## src/rtl/flash_cmd_controller.sv

```systemverilog
// flash_cmd_controller: decodes host opcode/address bytes and sequences
// page-program, sequential-read and page-erase against the memory array.
module flash_cmd_controller #(
  parameter int ADDR_WIDTH   = 16,
  parameter int PAGE_SIZE    = 32,
  parameter int ERASE_CYCLES = 64
) (
  input  logic                  clk,
  input  logic                  reset,
  input  logic                  byteValid,
  input  logic [7:0]            byteIn,
  input  logic                  readByteReq,
  input  logic                  stop,
  output logic                  readEnable,
  output logic                  writeEnable,
  output logic [ADDR_WIDTH-1:0] memAddr,
  output logic                  memWrite,
  output logic                  memRead,
  output logic                  memErase,
  output logic                  busy,
  output logic                  cmdError
);
  localparam logic [7:0] OP_WRITE = 8'h02;
  localparam logic [7:0] OP_READ  = 8'h03;
  localparam logic [7:0] OP_ERASE = 8'hD8;
  localparam int CW = ERASE_CYCLES > 1 ? $clog2(ERASE_CYCLES) : 1;
  localparam logic [ADDR_WIDTH-1:0] PMASK = ADDR_WIDTH'(PAGE_SIZE - 1);
  localparam logic [ADDR_WIDTH-1:0] AONE  = ADDR_WIDTH'(1);
  typedef enum logic [2:0] {IDLE, ADDR_HI, ADDR_LO, WRITE_DATA, READ_DATA, ERASE_BUSY} state_t;
  state_t                r_state, w_state_nx;
  logic [7:0]            r_op, w_op_nx, r_hi, w_hi_nx;
  logic [ADDR_WIDTH-1:0] r_addr, w_addr_nx, w_load, w_pg_inc;
  logic [CW-1:0]         r_cnt, w_cnt_nx;
  logic                  r_we, r_wr, r_rd, r_err;
  logic                  w_we_nx, w_wr_nx, w_rd_nx, w_err_nx, w_op_ok;
  assign w_load   = ADDR_WIDTH'({r_hi, byteIn});
  // program addresses wrap inside the page; upper bits stay put
  assign w_pg_inc = (r_addr & ~PMASK) | ((r_addr + AONE) & PMASK);
  assign w_op_ok  = (byteIn == OP_WRITE) || (byteIn == OP_READ) || (byteIn == OP_ERASE);
  assign readEnable  = r_state != READ_DATA;
  assign memErase    = r_state == ERASE_BUSY;
  assign busy        = r_state == ERASE_BUSY;
  assign writeEnable = r_we;
  assign memWrite    = r_wr;
  assign memRead     = r_rd;
  assign cmdError    = r_err;
  assign memAddr     = r_addr;
  always_ff @(posedge clk or posedge reset) begin
    if (reset) begin
      r_state <= IDLE;
      r_op    <= '0;
      r_hi    <= '0;
      r_addr  <= '0;
      r_cnt   <= '0;
      r_we    <= 1'b0;
      r_wr    <= 1'b0;
      r_rd    <= 1'b0;
      r_err   <= 1'b0;
    end else begin
      r_state <= w_state_nx;
      r_op    <= w_op_nx;
      r_hi    <= w_hi_nx;
      r_addr  <= w_addr_nx;
      r_cnt   <= w_cnt_nx;
      r_we    <= w_we_nx;
      r_wr    <= w_wr_nx;
      r_rd    <= w_rd_nx;
      r_err   <= w_err_nx;
    end
  end
  always_comb begin
    w_state_nx = r_state;
    w_op_nx    = r_op;
    w_hi_nx    = r_hi;
    w_cnt_nx   = r_cnt;
    // the address advances in the cycle following each program/read strobe
    w_addr_nx  = r_wr ? w_pg_inc : r_rd ? r_addr + AONE : r_addr;
    w_we_nx    = 1'b0;
    w_wr_nx    = 1'b0;
    w_rd_nx    = 1'b0;
    w_err_nx   = 1'b0;
    case (r_state)
      IDLE: if (byteValid && !stop) begin
        w_op_nx    = w_op_ok ? byteIn : r_op;
        w_we_nx    = w_op_ok;
        w_err_nx   = !w_op_ok;
        w_state_nx = w_op_ok ? ADDR_HI : IDLE;
      end
      ADDR_HI: begin
        w_err_nx   = stop;
        w_hi_nx    = (byteValid && !stop) ? byteIn : r_hi;
        w_state_nx = stop ? IDLE : byteValid ? ADDR_LO : ADDR_HI;
      end
      ADDR_LO: begin
        w_err_nx = stop;
        if (stop) w_state_nx = IDLE;
        else if (byteValid) begin
          w_addr_nx  = r_op == OP_ERASE ? w_load & ~PMASK : w_load;
          w_cnt_nx   = CW'(ERASE_CYCLES - 1);
          w_state_nx = r_op == OP_WRITE ? WRITE_DATA : r_op == OP_READ ? READ_DATA : ERASE_BUSY;
        end
      end
      WRITE_DATA: begin
        w_wr_nx    = byteValid && !stop;
        w_state_nx = stop ? IDLE : WRITE_DATA;
      end
      READ_DATA: begin
        w_rd_nx    = readByteReq && !stop;
        w_state_nx = stop ? IDLE : READ_DATA;
      end
      ERASE_BUSY: begin
        w_err_nx   = byteValid;
        w_cnt_nx   = r_cnt == '0 ? r_cnt : r_cnt - CW'(1);
        w_state_nx = r_cnt == '0 ? IDLE : ERASE_BUSY;
      end
      default: w_state_nx = IDLE;
    endcase
  end
endmodule

```

## config.mk

```make
export PLATFORM = ihp-sg13g2
export DESIGN_NAME = flash_cmd_controller
export DESIGN_NICKNAME = d
export VERILOG_FILES = /design/src/rtl/flash_cmd_controller.sv
export SDC_FILE = /design/constraint.sdc
export NUM_CORES = 1
export LEC_CHECK = 0
export BUFFER_PORTS_ARGS = -buffer_cell sg13g2_buf_4
export CAP_MARGIN = 0
export CELL_PAD_IN_SITES_DETAIL_PLACEMENT = 0
export CELL_PAD_IN_SITES_GLOBAL_PLACEMENT = 2
export CORE_UTILIZATION = 35
export CTS_BUF_LIST = sg13g2_buf_8
export DETAILED_ROUTE_END_ITERATION = 6
export PLACE_DENSITY_LB_ADDON = 0.2
export SLEW_MARGIN = 20
export SYNTH_ARGS = -nofsm -noshare
export SYNTH_HDL_FRONTEND = slang
export SYNTH_SLANG_ARGS = --single-unit
```

## constraint.sdc

```tcl
create_clock -name clk -period 1.5 [get_ports clk]
set_input_delay 0.075 -clock clk [delete_from_list [all_inputs] [get_ports clk]]
set_output_delay 0.075 -clock clk [all_outputs]
set_load 0.05 [all_outputs]
```

Yosys cells after proc, flatten, opt, wreduce, memory -nomap -nowiden. Cells that the tools add are included.

Add/sub/neg operators: 2. Eq/ne operators: 17. Mux-type cells: 28. Bitwise operators: 1. Reductions and logical operators: 14.

Operator list (number): $mux W16 (5); $eq A8 B2 Y1 const B (4); $mux W3 (6); $mux W6 (3); $pmux W3 S6 (1); $add A16 B1 Y16 const B (1); $eq A8 B8 Y1 const B (2); $or A16 B5 Y16 (1); $pmux W6 S2 (1); $ne A2 B2 Y1 const B (4); $mux W1 (7); $eq A3 B2 Y1 const B (2); $eq A3 B3 Y1 const B (2); $logic_not A6 Y1 (1); $mux W2 (3); $ne A3 B3 Y1 const B (2); $sub A6 B1 Y6 const B (1); $mux W5 (1); $reduce_and A2 Y1 (2); $reduce_and A4 Y1 (1); $eq A3 B1 Y1 const B (1); $logic_not A3 Y1 (1); $pmux W1 S3 (1); $reduce_and A3 Y1 (1); other kinds (5) (8).

Register bits after elaboration: 45. Word-level logic and storage cells: 71.

Logic depth before layout (Yosys ltp). Gate-level depths: netlist (run 1).

Depth in word-level cells: 6. Gate-level depth with buffers: 6. Gate-level depth less buffers: 4.

Worst setup path before layout (run 1). OpenSTA, ideal clock, no wires.

Path type: reg2reg. From: register r_rd (netlist: memRead). To: register r_addr[15] (netlist: memAddr[15]). Data arrival time: 1118 ps. Data required time: 1378 ps. Path slack: 260 ps. Stages on the path, launching flop included: 6. Buffers on the path: 1. Period minus slack after synthesis: 1240 ps. Path through: dfrbpq_1 -> nand4_1 -> buf_1 -> or4_1 -> or4_1 -> nand4_1.

Longest elaborated chain between the ends: 5.

Ends and longest elaborated chain: from (decl) (line 34) `logic r_we, r_wr, r_rd, r_err;`; from (signal assigned) (line 67) `r_rd <= w_rd_nx;`; $mux W16 (*) (2 in series) (line 77) `w_addr_nx = r_wr ? w_pg_inc : r_rd ? r_addr + AONE : r_addr;`; $mux W16 (line 97) `else if (byteValid) begin`; $mux W16 (line 96) `if (stop) w_state_nx = IDLE;`; $mux W16 (*) (line 82) `case (r_state)`; net w_addr_nx[15] (line 32) `logic [ADDR_WIDTH-1:0] r_addr, w_addr_nx, w_load, w_pg_inc;`; to (signal assigned) (line 63) `r_addr <= w_addr_nx;`; to (decl) (line 32).

Mark *: on every way through the listed nets, which the timed path passes. The rest lies on a longest branch. A chain may end at the register's enable or synchronous reset.

Worst setup path after layout (run 1).
From: register r_state[1]. To: register r_addr[15] (netlist: memAddr[15]).

Longest elaborated chain between the ends: 2.

Ends and longest elaborated chain: from (decl) (line 30) `state_t r_state, w_state_nx;`; from (signal assigned) (line 60) `r_state <= w_state_nx;`; $eq A3 B2 Y1 (line 82); $mux W16 (line 82); net w_addr_nx[15] (line 32).

The timed path passes the listed nets, and every way through them passes these cells.

==> flow_summary.yaml, run 1 <==
clock_network:
  cts-root-buf: "buf_8"
  clock_sinks: 45
  numCtsBuffers: 9
  ctsHoldBuffers: 0
  cts_tree: "built"
  htree_levels: 3
  clkTransAtPathRegs_ns: 0.03
  clock_path_buffers: 2
  post_cts.repair.setup_buffers: 0
  cts.repair.resized: 0
  clk_latency_ns: 0.17
flow_run:
  drv_cap: 0
sta:
  rsz0062_at_grt: "false"
  finClkSkew_ns: 0.003708
  slew_headroom_pct: 87.94
  hold_ws_ns: 0.06985
  fin_crit_ns: 1.218
  drv_fanout: 0
  hold_viol: 0
  slew_viol_final: 0
  fmax_mhz: 820.8
  tightest_slew_ns: 0.3023
  finalWorstSetupSlack_ns: 0.2817
  finalSetupViolCount: 0
  fin_crit_sh_pct: 81.22
  tns_ns: 0
final_layout:
  design_area_sq_um: 4968
  most-common-layout-cells: "dfrbpq_1, buf_4, o21ai_1"
  final_nets: 310
  drive_above_1_share_pct: 15.77
  synthToLayoutAreaGrowth_pct: 19.88
  layout_commonest_cell: "dfrbpq_1"
  insertedDiodeCount: 0
floorplanning:
  num_rows: 28
  pin_count: 36
  floorplan.die.width_microns: 143.8
  fp.coreArea_sq_um: 11480
  die_h_microns: 143.8
  start_util_pct: 36.09
  dieArea_sq_um: 20680
  tapCellCount: 0
worst_setup_path:
  cp-end-kind: "flop"
  worstPathRequired_ns: 1.53
  worst-path-max-fanout: 7
  critPathKind: "flop to flop"
  arrival_ns: 1.25
  crit_path_start_kind: "flop"
route:
  drt-pass1-iter-count: 4
  ant_nets: 0
  drc: 0
  wl_microns: 7605
  post_drt_wl_per_cell_microns: 25.52
  vias: 1886
  initialDrtViolationCount: 98
  viasPerCell: 6.329
pwr:
  ir_drop_mv: 5.472
  p_int_w: 0.002192
  switching_power_w: 0.0004934
  p_seq_share_pct: 62.6
  p_leak_nw: 432.2
  power.density_nw_per_um2: 540.7
  p_total_w: 0.002686
  clkPwrFrac_pct: 28.2
  power_frac_comb_pct: 9.2
  p_sw_share_pct: 18.37
synthesis:
  yosysUniqueCellTypes: 27
  synth_seq_area_share_pct: 53.20
  syn_avg_cell_area_sq_um: 17.41
  synth_area_sq_um: 4144
  synthesis.nets: 251
  ys_warn_count: 1
  netlist_instances: 238
  synth.ff_latch_count: 45
min_path:
  hp-class: "input pin to flop"
placement:
  dpl-instance-area_sq_um: 4739
  dpl.hpwl_microns: 5882
  pre_cts_ws_ns: 0.2664
  portBuffers: 35
  globalplace.congestion: 0.4639
global_route:
  grtUsageTotal_pct: 5.423
  grt_pass1_vias: 1930
  grt_max_degree: 9
  grt_use_metal3_pct: 8.911
  metal4_usage_pct: 0
  grt.busiest_layer: "Metal2"
  grt_first_pass_wirelength_microns: 12230
  antenna_found_initial: 0
  grt_use_metal2_pct: 13.25
  grt_overflow: 0
run_status:
  status: "finished, final reports clean"
-- final cells by class --
type	count	area [sq um]
Fill cell	709	6514
Sequential cell	45	2205
Multi-Input combinational cell	168	1771
Timing Repair Buffer	60	693.1
Clock buffer	9	212.3
Inverter	13	70.76
Clock inverter	3	16.33
-- sequential cells by signal, summed over array words and instances, names as in the netlist --
| name | cells |
|---|---|
| memRead | 1 |
| r_hi | 8 |
| memWrite | 1 |
| writeEnable | 1 |
| memAddr | 16 |
| r_cnt | 6 |
| r_state | 3 |
| cmdError | 1 |
| r_op | 8 |
-- metal layers --
metal   routed length, microns  vias to the layer above
Metal1                       -                      996
Metal2                    3864                      852
Metal3                    3503                       38
Metal4                     237                        0
Metal5                       0                        -
-- power by group through the flow --
stage	registers (W)	clock network, W	logic [W]
CTS	0.00168	0.000778	0.000251
global placement	0.00170	0	0.000251
global route	0.00169	0.000829	0.000269
detailed placement	0.00170	0	0.000250
floorplan	0.00175	0	0.0000879
finish	0.00168	0.000757	0.000246
-- synth_stat cells --
cell / n / area (sq um)
xor2_1: 1 / 14.52
buf_2: 6 / 54.43
a22oi_1: 2 / 21.70
nor4_2: 1 / 21.77
and3_1: 1 / 12.70
a21o_1: 1 / 12.70
nand3b_1: 4 / 50.80
and2_1: 3 / 27.22
or4_1: 5 / 72.58
a21oi_1: 10 / 90.72
and4_1: 2 / 29.03
nor3_1: 7 / 63.50
nor2_1: 14 / 101.6
or2_1: 1 / 9.072
nand2_1: 18 / 130.6
or3_1: 1 / 12.70
nor2b_1: 11 / 99.79
dfrbpq_1: 45 / 2204
o21ai_1: 25 / 226.8
inv_1: 13 / 70.76
mux2_1: 13 / 235.9
nand2b_1: 2 / 18.14
xnor2_1: 13 / 188.7
nor4_1: 6 / 65.32
nand4_1: 11 / 119.8
nand3_1: 16 / 145.2
buf_1: 6 / 43.55
-- kinds of logic (layout without fill, tap and decap cells) --
| family | count (synthesis) | after routing | share of synthesized area [%] |
|---|---|---|---|
| AND/OR/NAND/NOR | 103 | 103 | 23.64 |
| flip-flops | 45 | 45 | 53.20 |
| AO/OA/AOI/OAI | 38 | 38 | 8.492 |
| buffers and inverters | 25 | 85 | 4.072 |
| XOR/XNOR | 14 | 14 | 4.904 |
| multiplexers | 13 | 13 | 5.692 |
-- critical path, stage by stage (launching register included) --
cell	delay [ns]
dfrbpq_1	0.21
buf_1	0.13
nor2b_1	0.19
nand3_1	0.30
o21ai_1	0.10
nand4_1	0.14
-- final timing paths --
check                       startpoint     endpoint  slack (ns)  cells after the start
max in group asynchronous        reset   r_state[0]        0.86                      4
hold reg to reg                r_hi[3]  memAddr[11]        0.28                      2
hold / removal             readByteReq      memRead        0.07                      2
min in group asynchronous        reset  memAddr[15]        0.17                      2
setup / recovery            r_state[1]  memAddr[15]        0.28                      5
setup reg to reg            r_state[1]  memAddr[15]        0.28                      5
-- per-stage QoR --
stage	cells	utilization (%)
6_report	298	43.27
3_5_place_dp	286	41.28
4_1_cts	298	43.27
2_1_floorplan	238	-
3_3_place_gp	286	41.28
5_1_grt	298	43.27
Note: power is estimated with default switching activity, not from simulation.
==> run 2: changes to the inputs <==
--- a/config.mk
+++ b/config.mk
@@ -5,11 +5,12 @@
 export SDC_FILE = /design/constraint.sdc
 export NUM_CORES = 1
 export LEC_CHECK = 0
+export ABC_AREA = 1
 export BUFFER_PORTS_ARGS = -buffer_cell sg13g2_buf_4
 export CAP_MARGIN = 0
 export CELL_PAD_IN_SITES_DETAIL_PLACEMENT = 0
 export CELL_PAD_IN_SITES_GLOBAL_PLACEMENT = 2
-export CORE_UTILIZATION = 35
+export CORE_UTILIZATION = 34
 export CTS_BUF_LIST = sg13g2_buf_8
 export DETAILED_ROUTE_END_ITERATION = 6
 export PLACE_DENSITY_LB_ADDON = 0.2
==> constraint.sdc (replaced) <==
create_clock -name clk -period 1.1 [get_ports clk]
set_input_delay 0.055 -clock clk [delete_from_list [all_inputs] [get_ports clk]]
set_output_delay 0.055 -clock clk [all_outputs]
set_load 0.05 [all_outputs]
==> run 2 against run 1 <==
  * The flow now finishes with violations (setup timing)
  * Sequential share of layout area fell by 2.6 points
  * Critical path depth rose by 5
  * Non-clock buffer count rose by 39
  * First-iteration DRC count fell by 8.2%
  * Global-route usage rose by 0.15 points
  * Setup slack got worse by 0.42 ns
  * Utilization rose by 3.6 points
  * Routed wire length rose by 4.0%
  * Worst hold slack got worse by 0.038 ns
  * Largest cell class unchanged
  * Design area rose by 7.4%
  * Via count rose by 4.3%
  * Combinational power rose by 26%
==> flow_summary.yaml, run 2 <==
run_status:
  status: "complete, but fails checks"
  violations: "setup timing"
sta:
  finalSetupViolCount: 6
  rsz0062_at_grt: "true"
  fin_crit_ns: 1.240
  tightest_slew_ns: 0.2176
  hold_viol: 0
  drv_fanout: 0
  fin_crit_sh_pct: 112.7
  slew_viol_final: 0
  tns_ns: -0.5634
  fmax_mhz: 806.6
  slew_headroom_pct: 91.32
  finalWorstSetupSlack_ns: -0.1398
  finClkSkew_ns: 0.004489
placement:
  portBuffers: 35
  globalplace.congestion: 0.4546
  dpl.hpwl_microns: 6036
  dp_cells: 337
pwr:
  p_leak_nw: 403.4
  power.density_nw_per_um2: 689.4
  power_frac_comb_pct: 8.4
  ir_drop_mv: 7.435
  p_seq_share_pct: 62.4
  p_int_w: 0.003017
  switching_power_w: 0.0006600
  clkPwrFrac_pct: 29.1
  p_sw_share_pct: 17.95
synthesis:
  synth.ff_latch_count: 45
  synth.top_cell.area_share_pct: 55.33
  yosysUniqueCellTypes: 28
  synth_ff_type: "dfrbpq_1"
  synth_comb_area_leader: "simple AND/OR/NAND/NOR gates"
  synthesis.nets: 267
  synth-compound-area-share_pct: 10.75
  yosys.area_share.simple_pct: 23.95
  synth_seq_area_share_pct: 55.33
  synth_common_cells: "dfrbpq_1, inv_1, nand2_1, o21ai_1, nor2_1"
  synth.area.mux_share_pct: 0.4554
  synth_area_leader_cell: "dfrbpq_1"
  synthXorXnorAreaFrac_pct: 2.186
  netlist_instances: 254
  ys_warn_count: 1
  yosysMostFrequentCell: "dfrbpq_1"
  syn_avg_cell_area_sq_um: 15.69
  synth_area_sq_um: 3984
  synth_area_leaders: "dfrbpq_1, o21ai_1, inv_1, nand2_1, nand3_1"
route:
  post_drt_wl_per_cell_microns: 21.79
  wl_microns: 7908
  ant_nets: 0
  vias: 1967
  viasPerCell: 5.419
  drc: 0
  initialDrtViolationCount: 90
  drt-pass1-iter-count: 4
floorplanning:
  die_h_microns: 143.3
  fp.coreArea_sq_um: 11380
  tapCellCount: 0
  num_rows: 28
  dieArea_sq_um: 20520
  pin_count: 36
  floorplan.die.width_microns: 143.3
  start_util_pct: 35.01
worst_setup_path:
  crit_path_start_kind: "flop"
  startpoint: "memWrite"
  worstPathRequired_ns: 1.16
  reg2reg_from: "memWrite"
  worst-path-max-fanout: 4
  cp-end-kind: "flop"
  critPathKind: "flop to flop"
  arrival_ns: 1.30
final_layout:
  drive_above_1_share_pct: 26.72
  largest_reg_flops: 16
  most-common-layout-cells: "buf_1, inv_1, buf_4"
  final_nets: 371
  final_cells: 363
  layout_commonest_cell: "buf_1"
  insertedDiodeCount: 0
  synthToLayoutAreaGrowth_pct: 33.88
clock_network:
  cts_tree: "built"
  clock_sinks: 45
  ctsHoldBuffers: 0
  clock_path_buffers: 2
  cts-root-buf: "buf_8"
  clkTransAtPathRegs_ns: 0.03
  numCtsBuffers: 9
  clk_latency_ns: 0.18
  htree_levels: 3
global_route:
  grt_first_pass_wirelength_microns: 12570
  metal4_usage_pct: 0
  grt.busiest_layer: "Metal2"
  grt_pass1_vias: 2026
  grt_overflow: 0
  grtUsageTotal_pct: 5.571
  grt_max_degree: 9
  grt_use_metal2_pct: 14.29
  antenna_found_initial: 0
  grt_use_metal3_pct: 8.634
min_path:
  min_from: "readByteReq"
  hp-class: "input pin to flop"
flow_run:
  drv_cap: 0
-- run 2: cell types whose count changed after synthesis, moves of 8 or more --
| cell | delta |
|---|---|
| nor2_1 | +9 |
| nand4_1 | -8 |
| nand2_1 | +9 |
| inv_1 | +27 |
| xnor2_1 | -8 |
| mux2_1 | -12 |
-- run 2: metrics by stage --
step,hold WS [ns],instance area (sq um),total power (W),setup slack (ns),utilization [%]
final,0.03235,5334,0.003678,-0.1398,46.88
after floorplan,0.1463,4012,0.002480,-0.2209,-
after detailed placement,0.2180,4881,0.002625,-0.1075,42.89
after global routing,0.01818,5334,0.003802,-0.2363,46.88
after CTS,0.02362,5191,0.003708,-0.1061,45.62
after global placement,0.2234,4881,0.002626,-0.07819,42.89
-- run 2: power by group through the flow --
stage / combinational [W] / clock (W) / sequential [W]
finish: 0.000309 / 0.00107 / 0.00230
global route: 0.000342 / 0.00116 / 0.00230
detailed placement: 0.000312 / 0 / 0.00231
floorplan: 0.0000985 / 0 / 0.00238
CTS: 0.000314 / 0.00110 / 0.00229
global placement: 0.000315 / 0 / 0.00231
-- run 2: per-layer routing --
| layer | up-vias | routed length, microns |
|---|---|---|
| Metal1 | 1085 | - |
| Metal2 | 854 | 4428 |
| Metal3 | 28 | 3353 |
| Metal4 | 0 | 126 |
| Metal5 | - | 0 |
-- run 2: kinds of logic after synthesis --
logic type,count (synthesis)
flip-flops,45
buffers and inverters,48
AND/OR/NAND/NOR,108
AO/OA/AOI/OAI,46
multiplexers,1
XOR/XNOR,6
-- run 2: final cells by class --
class / count / area, sq um
clock buffer: 9 / 212.3
sequential: 45 / 2226
clock inverter: 7 / 38.10
timing repair buffer: 99 / 1072
inverter: 42 / 244.9
fill: 724 / 6046
multi-input combinational: 161 / 1540
-- run 2: worst paths after layout --
kind	to	slack [ns]	depth (start not counted)
max	memAddr[15]	-0.14	10
min	memRead	0.03	2
max reg2reg	memAddr[15]	-0.14	10
min reg2reg	r_op[2]	0.29	1
max in group asynchronous	r_hi[7]	0.60	4
min in group asynchronous	memAddr[9]	0.20	2
-- run 2: critical path, cell delays in order, from the launching register on --
cell	delay, ns
dfrbpq_2	0.18
inv_2	0.02
nor2b_2	0.10
nand3_1	0.12
nor3_2	0.14
nand4_1	0.17
nor3_2	0.16
nand2_2	0.08
nand2_1	0.04
nand3_1	0.07
nand2_1	0.04
-- run 2: repair_timing --
action	CTS	global route
pin swaps	3	18
endpoints found under the setup margin	12	26
setup buffers	6	10
gates resized for setup	5	25
